`config.mk`:
```
export PLATFORM = asap7
export DESIGN_NAME = reg_file_sb
export DESIGN_NICKNAME = d
export VERILOG_FILES = /design/src/rtl/reg_file_sb.sv
export SDC_FILE = /design/constraint.sdc
export NUM_CORES = 1
export LEC_CHECK = 0
export BUFFER_PORTS_ARGS = -buffer_cell BUFx3_ASAP7_75t_R
export CORE_MARGIN = 1.2
export CORE_UTILIZATION = 40
export CORNER = BC
export CTS_CLUSTER_DIAMETER = 5
export CTS_CLUSTER_SIZE = 14
export DETAILED_ROUTE_END_ITERATION = 16
export PLACE_DENSITY_LB_ADDON = 0.2
export SYNTH_ARGS = -nofsm -noshare
export SYNTH_HDL_FRONTEND = slang
export SYNTH_SLANG_ARGS = --single-unit
```
`constraint.sdc`:
```
# times in ps, capacitances in fF
create_clock -name clk -period 210 [get_ports clk]
set_clock_uncertainty 20 [all_clocks]
set_input_delay 0 -clock clk [delete_from_list [all_inputs] [get_ports clk]]
set_output_delay 0 -clock clk [all_outputs]
set_load 2 [all_outputs]
```
`src/rtl/reg_file_sb.sv`:
```
// Register file with two registered read ports, one write port and a per-register
// busy scoreboard. Define RF_BYPASS_EN to enable same-cycle write-to-read forwarding.
module reg_file_sb #(
    parameter int DATA_W   = 8,
    parameter int ADDR_W   = 3,
    parameter int ZERO_REG = 1
) (
    input  logic              clk,
    input  logic              rst_n,
    input  logic              rd_en,
    input  logic [ADDR_W-1:0] rd_addr_1,
    input  logic [ADDR_W-1:0] rd_addr_2,
    output logic [DATA_W-1:0] rd_data_1,
    output logic [DATA_W-1:0] rd_data_2,
    output logic              rd_valid,
    output logic              busy_1,
    output logic              busy_2,
    input  logic              wr_en,
    input  logic [ADDR_W-1:0] wr_addr,
    input  logic [DATA_W-1:0] wr_data,
    input  logic              rsv_en,
    input  logic [ADDR_W-1:0] rsv_addr
);
    localparam int NUM_REGS = 1 << ADDR_W;
    localparam bit HAS_ZERO = (ZERO_REG != 0);

    // Handshake: no backpressure. A posedge with rd_en=1 captures both ports;
    // data and rd_valid appear one cycle later and hold until the next capture.
    logic [DATA_W-1:0]   regs_q [NUM_REGS];
    logic [DATA_W-1:0]   regs_d [NUM_REGS];
    logic [NUM_REGS-1:0] busy_q, busy_d;
    logic [DATA_W-1:0]   rd_data_1_q, rd_data_1_d;
    logic [DATA_W-1:0]   rd_data_2_q, rd_data_2_d;
    logic                rd_valid_q, rd_valid_d;
    logic                zero_1, zero_2, zero_wr;
    logic [DATA_W-1:0]   rd_val_1, rd_val_2;

    assign zero_1  = HAS_ZERO && (rd_addr_1 == '0);
    assign zero_2  = HAS_ZERO && (rd_addr_2 == '0);
    assign zero_wr = HAS_ZERO && (wr_addr == '0);

`ifdef RF_BYPASS_EN
    logic wr_hit_1, wr_hit_2, rsv_hit_1, rsv_hit_2;
    assign wr_hit_1  = wr_en && (wr_addr == rd_addr_1);
    assign wr_hit_2  = wr_en && (wr_addr == rd_addr_2);
    assign rsv_hit_1 = rsv_en && (rsv_addr == rd_addr_1);
    assign rsv_hit_2 = rsv_en && (rsv_addr == rd_addr_2);
`endif

    always_comb begin
        busy_1   = busy_q[rd_addr_1] & ~zero_1;
        busy_2   = busy_q[rd_addr_2] & ~zero_2;
        rd_val_1 = regs_q[rd_addr_1];
        rd_val_2 = regs_q[rd_addr_2];
`ifdef RF_BYPASS_EN
        // A retiring write releases the operand unless it is re-issued this cycle.
        if (wr_hit_1 && !rsv_hit_1) busy_1 = 1'b0;
        if (wr_hit_2 && !rsv_hit_2) busy_2 = 1'b0;
        if (wr_hit_1) rd_val_1 = wr_data;
        if (wr_hit_2) rd_val_2 = wr_data;
`endif
        if (zero_1) rd_val_1 = '0;
        if (zero_2) rd_val_2 = '0;
    end

    always_comb begin
        regs_d      = regs_q;
        busy_d      = busy_q;
        rd_data_1_d = rd_data_1_q;
        rd_data_2_d = rd_data_2_q;
        rd_valid_d  = rd_valid_q;
        if (wr_en && !zero_wr) regs_d[wr_addr] = wr_data;
        // Release before reserve so a newer producer issued this cycle wins.
        if (wr_en)  busy_d[wr_addr]  = 1'b0;
        if (rsv_en) busy_d[rsv_addr] = 1'b1;
        if (HAS_ZERO) busy_d[0] = 1'b0;
        if (rd_en) begin
            rd_data_1_d = rd_val_1;
            rd_data_2_d = rd_val_2;
            rd_valid_d  = ~busy_1 & ~busy_2;
        end
    end

    always_ff @(posedge clk or negedge rst_n) begin
        if (!rst_n) begin
            for (int i = 0; i < NUM_REGS; i++) regs_q[i] <= '0;
            busy_q      <= '0;
            rd_data_1_q <= '0;
            rd_data_2_q <= '0;
            rd_valid_q  <= 1'b0;
        end else begin
            regs_q      <= regs_d;
            busy_q      <= busy_d;
            rd_data_1_q <= rd_data_1_d;
            rd_data_2_q <= rd_data_2_d;
            rd_valid_q  <= rd_valid_d;
        end
    end

    assign rd_data_1 = rd_data_1_q;
    assign rd_data_2 = rd_data_2_q;
    assign rd_valid  = rd_valid_q;
endmodule
```
# == Word-level counts from Yosys, hierarchy flattened ==
# Index checks and enable logic that the tools add are counted.
# op_classes
magnitude_cmp,10
n_mux,21
bitwise_logic,13
reduce_logical,8
# op_table
operator,n
two-way mux 8 bit,9
bitwise mux 64 bit,1
binary-select mux 8 bit (select 3 bit),2
demux 8 bit (select 3 bit),1
less-than comparator 3 x 4 -> 1 bit (second input constant),4
>= comparator 4 bit (second input constant),3
NOT 3 -> 4 bit,3
logical NOT 3 bit,3
bitwise AND 8 bit,1
NOT 8 bit,1
OR 8 bit,1
binary-select mux 1 bit (select 3 bit),2
demux 1 bit (select 3 bit),2
>= comparator 3 x 1 -> 1 bit (second input constant),2
logical AND 1 bit,4
less-than comparator 4 x 1 -> 1 bit (second input constant),1
two-way mux 1 bit,4
NOT 1 bit,4
bitwise AND 1 bit,3
logical NOT 1 bit,1
# totals
ff_bits,88
inputBits,25
output_inout_bits,19
elab_cells,64

# == Logic depth before layout (Yosys ltp) ==
# Gate-level depths: netlist of run 1.
# logic_depth
depth_word,9
mapped_depth,7
ltp_nobuf,5

# == Worst setup path before layout of run 1 ==
# OpenSTA, ideal clock, no wires.
# synth_timing
path_kind,register to register
startpoint,register busy_q[5]
endpoint,"register rd_valid_q, in the netlist rd_valid"
setup_ps,14.7
arrival_time_ps,121.4
setup_slack_ps,53.8
path_stages_with_launch,6
cell_sequence,DFFASRHQNx1 -> NAND2x1 -> OA211x2 -> AOI211x1 -> AO21x1 -> AO31x2
# synth_between
elab_chain_cells,5
# synth_rtl
item,line,rtl
start: declaration,31,"logic [NUM_REGS-1:0] busy_q, busy_d;"
start signal: assignment,93,busy_q <= busy_d;
"binary-select mux 1 bit (select 3 bit), on equally long branches","51, 52",
"two-way mux 1 bit, on equally long branches","51, 52",
"bitwise AND 1 bit, on equally long branches","51, 52",
NOT 1 bit,80,rd_valid_d = ~busy_1 & ~busy_2;
bitwise AND 1 bit (*),80,
end signal: assignment,96,rd_valid_q <= rd_valid_d;
end: declaration,34,"logic rd_valid_q, rd_valid_d;"
# Mark *: on every way between the ends. The rest lies on a longest branch, timed or not. The select of a mux whose other input is x is not followed.
# A chain may end at the register's enable or synchronous reset.

# == Final worst setup path of run 1 ==
# layout_timing
startpoint,register busy_q[6]
endpoint,output busy_1
# layout_between
elab_chain_cells,3
# layout_rtl
item,line,rtl
binary-select mux 1 bit (select 3 bit),51,busy_1 = busy_q[rd_addr_1] & ~zero_1;
two-way mux 1 bit (not written as such),51,
bitwise AND 1 bit,51,
end: declaration,16,"output logic busy_1,"
# Every way passes these cells. The select of a mux whose other input is x is not followed.

==> results of run 1 <==
power by group through the flow:
stage	sequential (mW)	combinational (mW)	clock, mW
4_1_cts	0.725	0.591	0.380
5_1_grt	0.732	0.626	0.398
2_1_floorplan	0.725	0.423	0
3_3_place_gp	0.737	0.512	0
3_5_place_dp	0.739	0.517	0
6_report	0.726	0.596	0.375
layout by cell type, fill, tap and decap left out:
master                   synthesis  final
NOR2x1_ASAP7_75t_R              32     32
AO22x2_ASAP7_75t_R               2      2
AO21x2_ASAP7_75t_R               2      2
OA211x2_ASAP7_75t_R             36     36
AND4x2_ASAP7_75t_R               1      1
TIEHIx1_ASAP7_75t_R              1     80
AND3x1_ASAP7_75t_R              18     18
OR3x1_ASAP7_75t_R               20     20
AO31x2_ASAP7_75t_R               1      1
INVx2_ASAP7_75t_R                5      5
OA21x2_ASAP7_75t_R              43     43
NAND2x1_ASAP7_75t_R             62     62
BUFx12_ASAP7_75t_R               0      2
INVx1_ASAP7_75t_R               71     71
BUFx2_ASAP7_75t_R               15    117
BUFx4_ASAP7_75t_R                0      9
INVx4_ASAP7_75t_R                0      1
AND2x2_ASAP7_75t_R              18     18
AO32x1_ASAP7_75t_R               7      7
BUFx6f_ASAP7_75t_R               6      4
OR4x1_ASAP7_75t_R                3      3
AOI211x1_ASAP7_75t_R             2      2
INVx3_ASAP7_75t_R                0      1
AND4x1_ASAP7_75t_R               3      3
BUFx3_ASAP7_75t_R                8     51
DFFASRHQNx1_ASAP7_75t_R         80     80
AO22x1_ASAP7_75t_R              12     12
AO21x1_ASAP7_75t_R              63     63
OR2x2_ASAP7_75t_R                1      1
final cells by class:
| type | instances | area (sq um) |
|---|---|---|
| well taps | 96 | 2.80 |
| repair buffers | 171 | 13.5 |
| fillers | 919 | 82.7 |
| clock buffers | 12 | 1.46 |
| inverters | 76 | 3.40 |
| flip-flops and latches | 80 | 30.3 |
| clock inverters | 2 | 0.160 |
| tie cells | 80 | 3.50 |
| multi-input cells | 326 | 31.5 |
stage by stage:
step / hold slack (ps) / std cells / worst slack, ps / total power [mW]
after detailed placement: -13.1 / 712 / 48.6 / 1.26
after floorplan: -36.9 / 598 / 53.8 / 1.15
after global routing: 0.389 / 843 / -2.80 / 1.76
final: 2.10 / 843 / 5.33 / 1.70
after CTS: 0.133 / 842 / 2.89 / 1.70
after global placement: -13.6 / 712 / 49.4 / 1.25
layer usage:
| metal | GRT usage | up-vias | share of wire |
|---|---|---|---|
| M7 | 0 | - | 0 |
| M2 | 0.211 | 3074 | 0.43 |
| M1 | - | 2102 | - |
| M6 | 0 | 0 | 0 |
| M3 | 0.151 | 280 | 0.46 |
| M5 | 0.0268 | 0 | 0.030 |
| M4 | 0.0145 | 43 | 0.078 |
worst paths after layout:
kind / cells past startpoint / end / slack, ps / start
min in group asynchronous: 7 / regs_q[12] / 9 / rst_n
hold reg to reg: 2 / regs_q[43] / 28 / regs_q[43]
hold / removal: 6 / regs_q[45] / 2 / wr_data[5]
setup reg to reg: 7 / rd_data_2[0] / 30 / regs_q[24]
max in group asynchronous: 8 / regs_q[26] / 93 / rst_n
setup / recovery: 6 / busy_1 / 5 / busy_q[6]
repair_timing:
item,CTS,global route
endpoints found under the setup margin,0,2
setup buffers,0,1
hold buffers,116,0
endpoints found under the hold margin,160,0
cell families after synthesis:
kind of cell           Yosys count  share of synthesized area
AOI/OAI and AO/OA              168                      0.254
buffers and inverters          112                      0.104
DFF                             80                      0.439
other                            1                   0.000633
and+or+nand+nor                158                      0.202
critical path, cell delays in order (launching register included):
cell and delay [ps]:
DFFASRHQNx1_ASAP7_75t_R 47, AND2x2_ASAP7_75t_R 18, AO21x1_ASAP7_75t_R 16, OA21x2_ASAP7_75t_R 17, AO21x1_ASAP7_75t_R 18, INVx1_ASAP7_75t_R 7
BUFx3_ASAP7_75t_R 13
state kept, by name, summed over array words and instances (netlist names):
register	flops
rd_data_2	8
regs_q	56
rd_valid	1
busy_q	7
rd_data_1	8
==> metrics.txt, run 1 <==
# TYPE chip_impl_metric gauge
chip_impl_info{name="run_status",value="finished clean"} 1
chip_impl_metric{name="worstPathRequired",unit="ps"} 190
chip_impl_metric{name="hold_violations",unit=""} 0
chip_impl_info{name="synth_most_common_cell",value="DFFASRHQNx1_ASAP7_75t_R"} 1
chip_impl_metric{name="layout.nets",unit=""} 769
chip_impl_metric{name="maximum_number_of_pins_on_one_net_before_global_route_repair",unit=""} 56
chip_impl_info{name="grt_setup_unrepaired",value="true"} 1
chip_impl_metric{name="grt_first_pass_wirelength",unit="um"} 2540
chip_impl_metric{name="syn_area",unit="sq um"} 69.1
chip_impl_metric{name="postSynth.asyncResetShare",unit=""} 1.00
chip_impl_metric{name="postLayoutCellArea",unit="sq um"} 86.6
chip_impl_info{name="cell_types_with_the_highest_counts_after_synthesis",value="80 x DFFASRHQNx1_ASAP7_75t_R, 71 x INVx1_ASAP7_75t_R, 63 x AO21x1_ASAP7_75t_R, 62 x NAND2x1_ASAP7_75t_R, 43 x OA21x2_ASAP7_75t_R"} 1
chip_impl_metric{name="finalWorstPathRequiredPeriod",unit="ps"} 205
chip_impl_info{name="worstSetupPathType",value="flip-flop to output pin"} 1
chip_impl_metric{name="postCtsResizedCells",unit=""} 0
chip_impl_metric{name="switching_power",unit="mW"} 0.554
chip_impl_metric{name="die_width",unit="um"} 15.5
chip_impl_metric{name="share_of_total_power_in_the_clock_network",unit=""} 0.221
chip_impl_metric{name="flip_flop_and_latch_count_after_synthesis",unit=""} 80
chip_impl_metric{name="worst_slew_margin_rel",unit=""} 0.677
chip_impl_metric{name="core_footprint",unit="sq um"} 169
chip_impl_metric{name="via_count",unit=""} 5499
chip_impl_info{name="cts_tree",value="done"} 1
chip_impl_metric{name="port-buffer-count",unit=""} 43
chip_impl_metric{name="routedLengthm2",unit="um"} 697
chip_impl_metric{name="dieArea",unit="sq um"} 241
chip_impl_metric{name="detailedRoute.firstPassIterationCount",unit=""} 4
chip_impl_metric{name="netSwitchingFraction",unit=""} 0.326
chip_impl_metric{name="power_density",unit="nW/um^2"} 19600
chip_impl_info{name="post_synth_main_area_contributors",value="DFFASRHQNx1_ASAP7_75t_R 44%, AO21x1_ASAP7_75t_R 8.0%, NAND2x1_ASAP7_75t_R 7.9%"} 1
chip_impl_metric{name="post_synth.cell_area_avg",unit="sq um"} 0.133
chip_impl_metric{name="seq_area_frac_synth",unit=""} 0.439
chip_impl_metric{name="route.detailed.drc",unit=""} 0
chip_impl_metric{name="via_count_of_the_first_global_routing_pass",unit=""} 4832
chip_impl_metric{name="antenna-diode-count",unit=""} 0
chip_impl_metric{name="die_height",unit="um"} 15.5
chip_impl_metric{name="finalWirelength",unit="um"} 1620
chip_impl_metric{name="setup_tns",unit="ps"} 0
chip_impl_metric{name="dr.first_iter.drc_count",unit=""} 131
chip_impl_metric{name="ant_nets",unit=""} 0
chip_impl_info{name="category_of_the_worst_setup_path_launch_point",value="flip-flop"} 1
chip_impl_metric{name="timing.final.crit_share",unit=""} 0.975
chip_impl_metric{name="sequentialPowerShare",unit=""} 0.428
chip_impl_metric{name="path_max_fanout",unit=""} 3
chip_impl_metric{name="critical_path_arrival",unit="ps"} 185
chip_impl_metric{name="numClockSinks",unit=""} 80
chip_impl_metric{name="post_route_cells_drive_above_1_share",unit=""} 0.394
chip_impl_metric{name="grt_remaining_overflow",unit=""} 0
chip_impl_metric{name="synth_top_area_share",unit=""} 0.439
chip_impl_metric{name="ir_worst_vdd",unit="V"} 0.00489
chip_impl_metric{name="instance_count_of_the_mapped_netlist",unit=""} 519
chip_impl_metric{name="dp_hpwl",unit="um"} 1120
chip_impl_metric{name="m3WireLength",unit="um"} 746
chip_impl_metric{name="cap_violations",unit=""} 0
chip_impl_metric{name="yosys_warnings",unit=""} 1
chip_impl_metric{name="max_freq",unit="MHz"} 4890
chip_impl_info{name="clk_root_buffer_cell",value="BUFx4_ASAP7_75t_R"} 1
chip_impl_info{name="worstHoldPathType",value="primary input to flip-flop"} 1
chip_impl_metric{name="finalWeightedCongestion",unit=""} 0.561
chip_impl_metric{name="syn_to_final_growth",unit="%"} 25.5
chip_impl_metric{name="power_report.internal_total",unit="mW"} 1.14
chip_impl_metric{name="cts-htree-levels",unit=""} 3
chip_impl_metric{name="timing_max_transition_violations_final",unit=""} 0
chip_impl_metric{name="clock_path_buffers",unit=""} 2
chip_impl_metric{name="num_io_pins",unit=""} 44
chip_impl_metric{name="m4_length",unit="um"} 126
chip_impl_metric{name="timing_worst_slew_pin_value",unit="ps"} 103
chip_impl_info{name="synth_top_cell_by_area",value="DFFASRHQNx1_ASAP7_75t_R"} 1
chip_impl_metric{name="setup_viol_count_final",unit=""} 0
chip_impl_metric{name="routedWlPerCell",unit="um"} 1.92
chip_impl_metric{name="initial_core_util",unit=""} 0.408
chip_impl_metric{name="globalRouteTotalUtil",unit=""} 0.0822
chip_impl_metric{name="insertion_delay",unit="ps"} 48
chip_impl_metric{name="placementRows",unit=""} 48
chip_impl_metric{name="dpl_cell_area",unit="sq um"} 76.5
chip_impl_metric{name="worst_setup_hold_path_clk_slew",unit="ps"} 18
chip_impl_metric{name="pwr-share-comb",unit=""} 0.351
chip_impl_metric{name="yosys.cell_types.count",unit=""} 27
chip_impl_metric{name="total_leakage_power",unit="nW"} 42.5
chip_impl_metric{name="numCtsBuffers",unit=""} 9
chip_impl_metric{name="drt-vias-per-instance",unit=""} 6.52
chip_impl_info{name="ys_dominant_reg_cell",value="DFFASRHQNx1_ASAP7_75t_R"} 1
chip_impl_info{name="endpoint_kind",value="output pin"} 1
chip_impl_metric{name="postLayoutCoreUtil",unit=""} 0.512
(Power assumes the default switching activity.)
==> run 2, diff against run 1 <==
BUFFER_PORTS_ARGS = unset   (was -buffer_cell BUFx3_ASAP7_75t_R)
DONT_BUFFER_PORTS = 1   (was unset)
==> run 2 against run 1 <==
  * The run now ends with hold timing unresolved
  * Clock-buffer cell count grew 1
  * Via count is 1.7% higher
  * Worst setup slack improved by 6.0 ps
  * Final cell count decreased by 0.83%
  * Sequential share of layout area grew 0.51 points
  * Power up 0.22%
  * Hold slack got worse by 2.9 ps
  * Combinational power decreased by 0.8%
==> metrics.txt, run 2 (synthesis results as in run 1) <==
# TYPE chip_impl_metric gauge
chip_impl_metric{name="dp_hpwl",unit="um"} 1030
chip_impl_metric{name="numClockSinks",unit=""} 80
chip_impl_metric{name="drt-vias-per-instance",unit=""} 6.69
chip_impl_metric{name="die_width",unit="um"} 15.5
chip_impl_metric{name="maximum_number_of_pins_on_one_net_before_global_route_repair",unit=""} 81
chip_impl_metric{name="switching_power",unit="mW"} 0.551
chip_impl_metric{name="die_height",unit="um"} 15.5
chip_impl_metric{name="timing.final.crit_share",unit=""} 0.946
chip_impl_metric{name="total_leakage_power",unit="nW"} 41.3
chip_impl_info{name="path_cells",value="NAND2x1 > OA21x2 > AOI211x1 > AO21x1 > INVx1"} 1
chip_impl_metric{name="port-buffer-count",unit=""} 0
chip_impl_info{name="cts_tree",value="done"} 1
chip_impl_metric{name="worst_slew_margin_rel",unit=""} 0.440
chip_impl_metric{name="pwr-share-comb",unit=""} 0.348
chip_impl_info{name="grt_setup_unrepaired",value="false"} 1
chip_impl_metric{name="globalRouteTotalUtil",unit=""} 0.0835
chip_impl_info{name="path_delay_family",value="compound AO/OA/AOI/OAI gates"} 1
chip_impl_metric{name="initial_core_util",unit=""} 0.408
chip_impl_metric{name="setup_viol_count_final",unit=""} 0
chip_impl_metric{name="worstPathRequired",unit="ps"} 190
chip_impl_metric{name="finalWorstPathRequiredPeriod",unit="ps"} 199
chip_impl_metric{name="ant_nets",unit=""} 0
chip_impl_info{name="clk_root_buffer_cell",value="BUFx4_ASAP7_75t_R"} 1
chip_impl_metric{name="share_of_total_power_in_the_clock_network",unit=""} 0.229
chip_impl_info{name="critical_path_top_delay_cell",value="DFFASRHQNx1_ASAP7_75t_R"} 1
chip_impl_metric{name="numCtsBuffers",unit=""} 9
chip_impl_metric{name="dr.first_iter.drc_count",unit=""} 135
chip_impl_info{name="worstSetupPathType",value="flip-flop to output pin"} 1
chip_impl_metric{name="hold_slack",unit="ps"} -0.847
chip_impl_metric{name="cap_violations",unit=""} 0
chip_impl_info{name="run_status",value="finished with violations"} 1
chip_impl_metric{name="finish.cell_count_without_fillers",unit=""} 836
chip_impl_metric{name="finalWirelength",unit="um"} 1720
chip_impl_info{name="failed_checks",value="hold timing"} 1
chip_impl_metric{name="finalWeightedCongestion",unit=""} 0.553
chip_impl_info{name="endpoint_kind",value="output pin"} 1
chip_impl_info{name="category_of_the_worst_setup_path_launch_point",value="flip-flop"} 1
chip_impl_metric{name="netSwitchingFraction",unit=""} 0.324
chip_impl_info{name="top_register",value="regs_q"} 1
chip_impl_metric{name="worst_setup_hold_path_clk_slew",unit="ps"} 18
chip_impl_metric{name="setup_tns",unit="ps"} 0
chip_impl_info{name="final_cell_mix",value="157 x BUFx2_ASAP7_75t_R, 80 x DFFASRHQNx1_ASAP7_75t_R, 80 x TIEHIx1_ASAP7_75t_R"} 1
chip_impl_info{name="worstHoldPathType",value="primary input to flip-flop"} 1
chip_impl_metric{name="place.detailed.instances",unit=""} 663
chip_impl_metric{name="placementRows",unit=""} 48
chip_impl_metric{name="worst-path-buf-inv",unit=""} 1
chip_impl_metric{name="timing_worst_slew_pin_value",unit="ps"} 179
chip_impl_metric{name="post_route_cells_drive_above_1_share",unit=""} 0.388
chip_impl_metric{name="fillCellCount",unit=""} 916
chip_impl_metric{name="clock_path_buffers",unit=""} 2
chip_impl_metric{name="hold_violations",unit=""} 1
chip_impl_metric{name="detailedRoute.firstPassIterationCount",unit=""} 4
chip_impl_metric{name="routedWlPerCell",unit="um"} 2.06
chip_impl_metric{name="route.detailed.drc",unit=""} 0
chip_impl_metric{name="power_report.internal_total",unit="mW"} 1.15
chip_impl_metric{name="critical_path_arrival",unit="ps"} 179
chip_impl_metric{name="via_count_of_the_first_global_routing_pass",unit=""} 4841
chip_impl_metric{name="max_freq",unit="MHz"} 5030
chip_impl_metric{name="largest_register_ff_count",unit=""} 56
chip_impl_metric{name="core_footprint",unit="sq um"} 169
chip_impl_metric{name="dieArea",unit="sq um"} 241
chip_impl_metric{name="antenna-diode-count",unit=""} 0
chip_impl_metric{name="sequentialPowerShare",unit=""} 0.424
chip_impl_metric{name="ir_worst_vdd",unit="V"} 0.00504
chip_impl_metric{name="insertion_delay",unit="ps"} 48
chip_impl_metric{name="timing_max_transition_violations_final",unit=""} 0
chip_impl_metric{name="path_max_fanout",unit=""} 3
chip_impl_metric{name="max_stage_delay",unit="ps"} 51
chip_impl_metric{name="via_count",unit=""} 5592
chip_impl_metric{name="num_io_pins",unit=""} 44
chip_impl_metric{name="grt_first_pass_wirelength",unit="um"} 2550
chip_impl_metric{name="syn_to_final_growth",unit="%"} 23.7
chip_impl_metric{name="layout.nets",unit=""} 761
chip_impl_metric{name="cts-htree-levels",unit=""} 3
chip_impl_info{name="final_common_cell",value="BUFx2_ASAP7_75t_R"} 1
chip_impl_metric{name="grt_remaining_overflow",unit=""} 0
chip_impl_metric{name="power_density",unit="nW/um^2"} 19900
[run 2: cell types whose count changed in the layout (fill, tap and decap cells not counted)]
cell	change
BUFx3_ASAP7_75t_R	-46
BUFx6f_ASAP7_75t_R	-4
BUFx2_ASAP7_75t_R	+40
INVx3_ASAP7_75t_R	+1
INVx4_ASAP7_75t_R	-1
BUFx12_ASAP7_75t_R	-1
BUFx8_ASAP7_75t_R	+4
[run 2: layer usage]
metal	wire, um	GRT usage	vias up
M1	-	-	2087
M4	169	0.0169	48
M2	663	0.199	3085
M5	62	0.0317	0
M7	0	0	-
M3	826	0.161	372
M6	0	0	0
[run 2: worst register-to-register path: cells and delay by family, from the launching register on]
kind | cells | stage delay [ps]
buf+inv | 3 | 41
simple gates | 1 | 13
flops | 1 | 52
compound gates | 4 | 66
[run 2: what timing repair did]
| action | in CTS | in global routing |
|---|---|---|
| hold endpoints to repair | 160 | 31 |
| setup buffers | 0 | 0 |
| hold buffers | 137 | 21 |
[run 2: final timing paths]
kind,startpoint,end,slack (ps),depth (start not counted)
max,busy_q[7],busy_1,11,5
min,rd_addr_1[0],rd_data_1[3],-0.8,6
max reg2reg,regs_q[30],rd_data_2[6],15,8
min reg2reg,regs_q[31],regs_q[31],28,2
max in group asynchronous,rst_n,regs_q[34],105,7
min in group asynchronous,rst_n,rd_data_1[7],4,7
[run 2: cell type report]
class	instances	area [sq um]	area share
Multi-Input combinational cell	326	31.5	0.369
Sequential cell	80	30.3	0.355
Timing Repair Buffer	163	12.2	0.142
Tap cell	96	2.80	0.0328
Clock inverter	2	0.146	0.00171
Inverter	76	3.40	0.0398
Clock buffer	13	1.57	0.0184
Tie cell	80	3.50	0.0410
[run 2: power groups by stage]
stage,Sequential (mW),Combinational (mW),Clock (mW)
after CTS,0.720,0.558,0.390
after global placement,0.731,0.416,0
final,0.721,0.591,0.389
after detailed placement,0.732,0.420,0
after global routing,0.725,0.619,0.406
after floorplan,0.725,0.423,0
[run 2: metrics by stage]
| stage | instance area (sq um) | total power, mW | setup WS (ps) | utilization |
|---|---|---|---|---|
| floorplan | 72.5 | 1.15 | 53.8 | - |
| global placement | 72.0 | 1.15 | 51.4 | 0.425 |
| detailed placement | 72.0 | 1.15 | 49.8 | 0.425 |
| CTS | 83.9 | 1.67 | 10.1 | 0.495 |
| global route | 85.4 | 1.75 | 3.90 | 0.504 |
| finish | 85.4 | 1.70 | 11.4 | 0.504 |
==> run 3, diff against run 2 <==
HOLD_SLACK_MARGIN = 10.0   (was unset)
==> run 3 against run 2 <==
  * The run now ends clean
  * Hold slack gained 10 ps
  * Non-clock buffer count is 29 higher
  * Sequential power hardly changed
  * Routed wire length grew 4.0%
  * Register-to-register slack about the same
  * Highest routed layer unchanged
  * Critical path type is now primary input to flip-flop
  * Critical path depth up 3
  * Largest cell class unchanged
  * Flip-flop and latch count is the same
  * Clock-buffer cell count unchanged
  * Clock power about the same
  * Final cell count up 3.5%
==> metrics.txt, run 3 (synthesis results as in run 1) <==
# TYPE chip_impl_metric gauge
chip_impl_metric{name="largest_register_ff_count",unit=""} 56
chip_impl_metric{name="antenna-diode-count",unit=""} 0
chip_impl_metric{name="path_max_fanout",unit=""} 44
chip_impl_info{name="grt_setup_unrepaired",value="false"} 1
chip_impl_metric{name="cap_violations",unit=""} 0
chip_impl_metric{name="cts-htree-levels",unit=""} 3
chip_impl_metric{name="numClockSinks",unit=""} 80
chip_impl_metric{name="max_freq",unit="MHz"} 5000
chip_impl_metric{name="total_leakage_power",unit="nW"} 42.7
chip_impl_metric{name="timing_max_transition_violations_final",unit=""} 0
chip_impl_metric{name="routedLengthm2",unit="um"} 666
chip_impl_metric{name="m4_length",unit="um"} 178
chip_impl_metric{name="grt_first_pass_wirelength",unit="um"} 2540
chip_impl_metric{name="setup_tns",unit="ps"} 0
chip_impl_metric{name="via_count",unit=""} 5762
chip_impl_metric{name="globalRouteTotalUtil",unit=""} 0.0835
chip_impl_metric{name="insertion_delay",unit="ps"} 48
chip_impl_metric{name="m3WireLength",unit="um"} 877
chip_impl_info{name="top_register",value="regs_q"} 1
chip_impl_metric{name="detailedRoute.firstPassIterationCount",unit=""} 4
chip_impl_metric{name="timing_worst_slew_pin_value",unit="ps"} 188
chip_impl_metric{name="fin_ws",unit="ps"} 9.93
chip_impl_metric{name="finalWeightedCongestion",unit=""} 0.553
chip_impl_metric{name="route.detailed.drc",unit=""} 0
chip_impl_metric{name="dp_hpwl",unit="um"} 1030
chip_impl_metric{name="power_density",unit="nW/um^2"} 19600
chip_impl_metric{name="worst_setup_hold_path_clk_slew",unit="ps"} 19
chip_impl_metric{name="die_height",unit="um"} 15.5
chip_impl_metric{name="die_width",unit="um"} 15.5
chip_impl_metric{name="dr.first_iter.drc_count",unit=""} 147
chip_impl_metric{name="post_route_cells_drive_above_1_share",unit=""} 0.411
chip_impl_info{name="run_status",value="finished clean"} 1
chip_impl_metric{name="dieArea",unit="sq um"} 241
chip_impl_info{name="clk_root_buffer_cell",value="BUFx4_ASAP7_75t_R"} 1
chip_impl_metric{name="postLayoutCoreUtil",unit=""} 0.517
chip_impl_metric{name="via_count_of_the_first_global_routing_pass",unit=""} 4849
chip_impl_info{name="endpoint_kind",value="flip-flop"} 1
chip_impl_metric{name="routedWlPerCell",unit="um"} 2.07
chip_impl_metric{name="maximum_number_of_pins_on_one_net_before_global_route_repair",unit=""} 53
chip_impl_metric{name="finalWirelength",unit="um"} 1790
chip_impl_metric{name="worst_slew_margin_rel",unit=""} 0.412
chip_impl_metric{name="syn_to_final_growth",unit="%"} 26.8
chip_impl_metric{name="ir_worst_vdd",unit="V"} 0.00496
chip_impl_metric{name="clock_path_buffers",unit=""} 2
chip_impl_metric{name="hold_slack",unit="ps"} 9.60
chip_impl_metric{name="setup_viol_count_final",unit=""} 0
chip_impl_metric{name="hold_violations",unit=""} 0
chip_impl_metric{name="reg2reg_setup_slack",unit="ps"} 14
chip_impl_info{name="category_of_the_worst_setup_path_launch_point",value="primary input"} 1
chip_impl_info{name="worstSetupPathType",value="primary input to flip-flop"} 1
chip_impl_metric{name="timing.final.crit_share",unit=""} 0.953
chip_impl_metric{name="placementRows",unit=""} 48
chip_impl_info{name="final_common_cell",value="BUFx2_ASAP7_75t_R"} 1
chip_impl_metric{name="port-buffer-count",unit=""} 0
chip_impl_info{name="worstHoldPathType",value="primary input to flip-flop"} 1
chip_impl_metric{name="drt-vias-per-instance",unit=""} 6.66
chip_impl_metric{name="grt_remaining_overflow",unit=""} 0
chip_impl_metric{name="placement.setup.worst_slack",unit="ps"} 49.8
chip_impl_metric{name="finalWorstPathRequiredPeriod",unit="ps"} 200
chip_impl_metric{name="layout.nets",unit=""} 790
chip_impl_info{name="cts_tree",value="done"} 1
chip_impl_metric{name="ant_nets",unit=""} 0
chip_impl_metric{name="num_io_pins",unit=""} 44
chip_impl_metric{name="postLayoutCellArea",unit="sq um"} 87.5
chip_impl_metric{name="numCtsBuffers",unit=""} 9
chip_impl_info{name="final_cell_mix",value="186 x BUFx2_ASAP7_75t_R, 80 x DFFASRHQNx1_ASAP7_75t_R, 80 x TIEHIx1_ASAP7_75t_R"} 1
chip_impl_metric{name="dpl_cell_area",unit="sq um"} 72.0
chip_impl_metric{name="critical_path_arrival",unit="ps"} 225
chip_impl_metric{name="initial_core_util",unit=""} 0.408
chip_impl_metric{name="core_footprint",unit="sq um"} 169
chip_impl_metric{name="worstPathRequired",unit="ps"} 235
[run 3: cell count changes in the layout (fill, tap and decap cells not counted)]
| cell | previous run | this run |
|---|---|---|
| BUFx2_ASAP7_75t_R | 157 | 186 |
[run 3: worst max-delay path, cell delays in order]
cell	delay, ps
BUFx2_ASAP7_75t_R	59
INVx1_ASAP7_75t_R	35
OA211x2_ASAP7_75t_R	39
OR3x1_ASAP7_75t_R	20
AND3x1_ASAP7_75t_R	12
BUFx2_ASAP7_75t_R	13
AO21x2_ASAP7_75t_R	17
BUFx2_ASAP7_75t_R	13
[run 3: per-layer routing]
layer,share of wire,GRT usage
M7,0,0
M6,0,0
M5,0.039,0.0322
M4,0.099,0.0169
M3,0.49,0.164
M2,0.37,0.195
[run 3: stage by stage]
| stage | power [mW] | cells |
|---|---|---|
| floorplan | 1.15 | 598 |
| global placement | 1.15 | 663 |
| detailed placement | 1.15 | 663 |
| CTS | 1.66 | 814 |
| global route | 1.77 | 865 |
| finish | 1.72 | 865 |
[run 3: power breakdown]
part / internal [mW] / leakage, nW / total [mW] / switching [mW]
sequential: 0.635 / 9.45 / 0.721 / 0.0854
combinational: 0.339 / 31.9 / 0.611 / 0.271
clock: 0.188 / 1.36 / 0.387 / 0.199
[run 3: final timing paths]
kind | startpoint | end | cells past startpoint
worst max-delay path | rd_addr_2[0] | rd_data_2[7] | 8
worst min-delay path | rd_en | rd_data_2[7] | 7
worst max register to register | regs_q[39] | rd_data_2[7] | 8
worst min register to register | regs_q[31] | regs_q[31] | 2
max in group asynchronous | rst_n | busy_q[1] | 9
min in group asynchronous | rst_n | regs_q[46] | 8
[run 3: timing repair]
action / CTS / global route
hold buffers: 136 / 51
setup buffers: 0 / 0
hold endpoints to repair: 160 / 33
setup endpoints to repair: 0 / 0
[run 3: layout make-up]
type                    count  area, sq um
clock inverters             2        0.146
tie cells                  80         3.50
flip-flops and latches     80         30.3
multi-input cells         326         31.5
well taps                  96         2.80
clock buffers              13         1.57
inverters                  76         3.40
repair buffers            192         14.3
fillers                   933         81.8
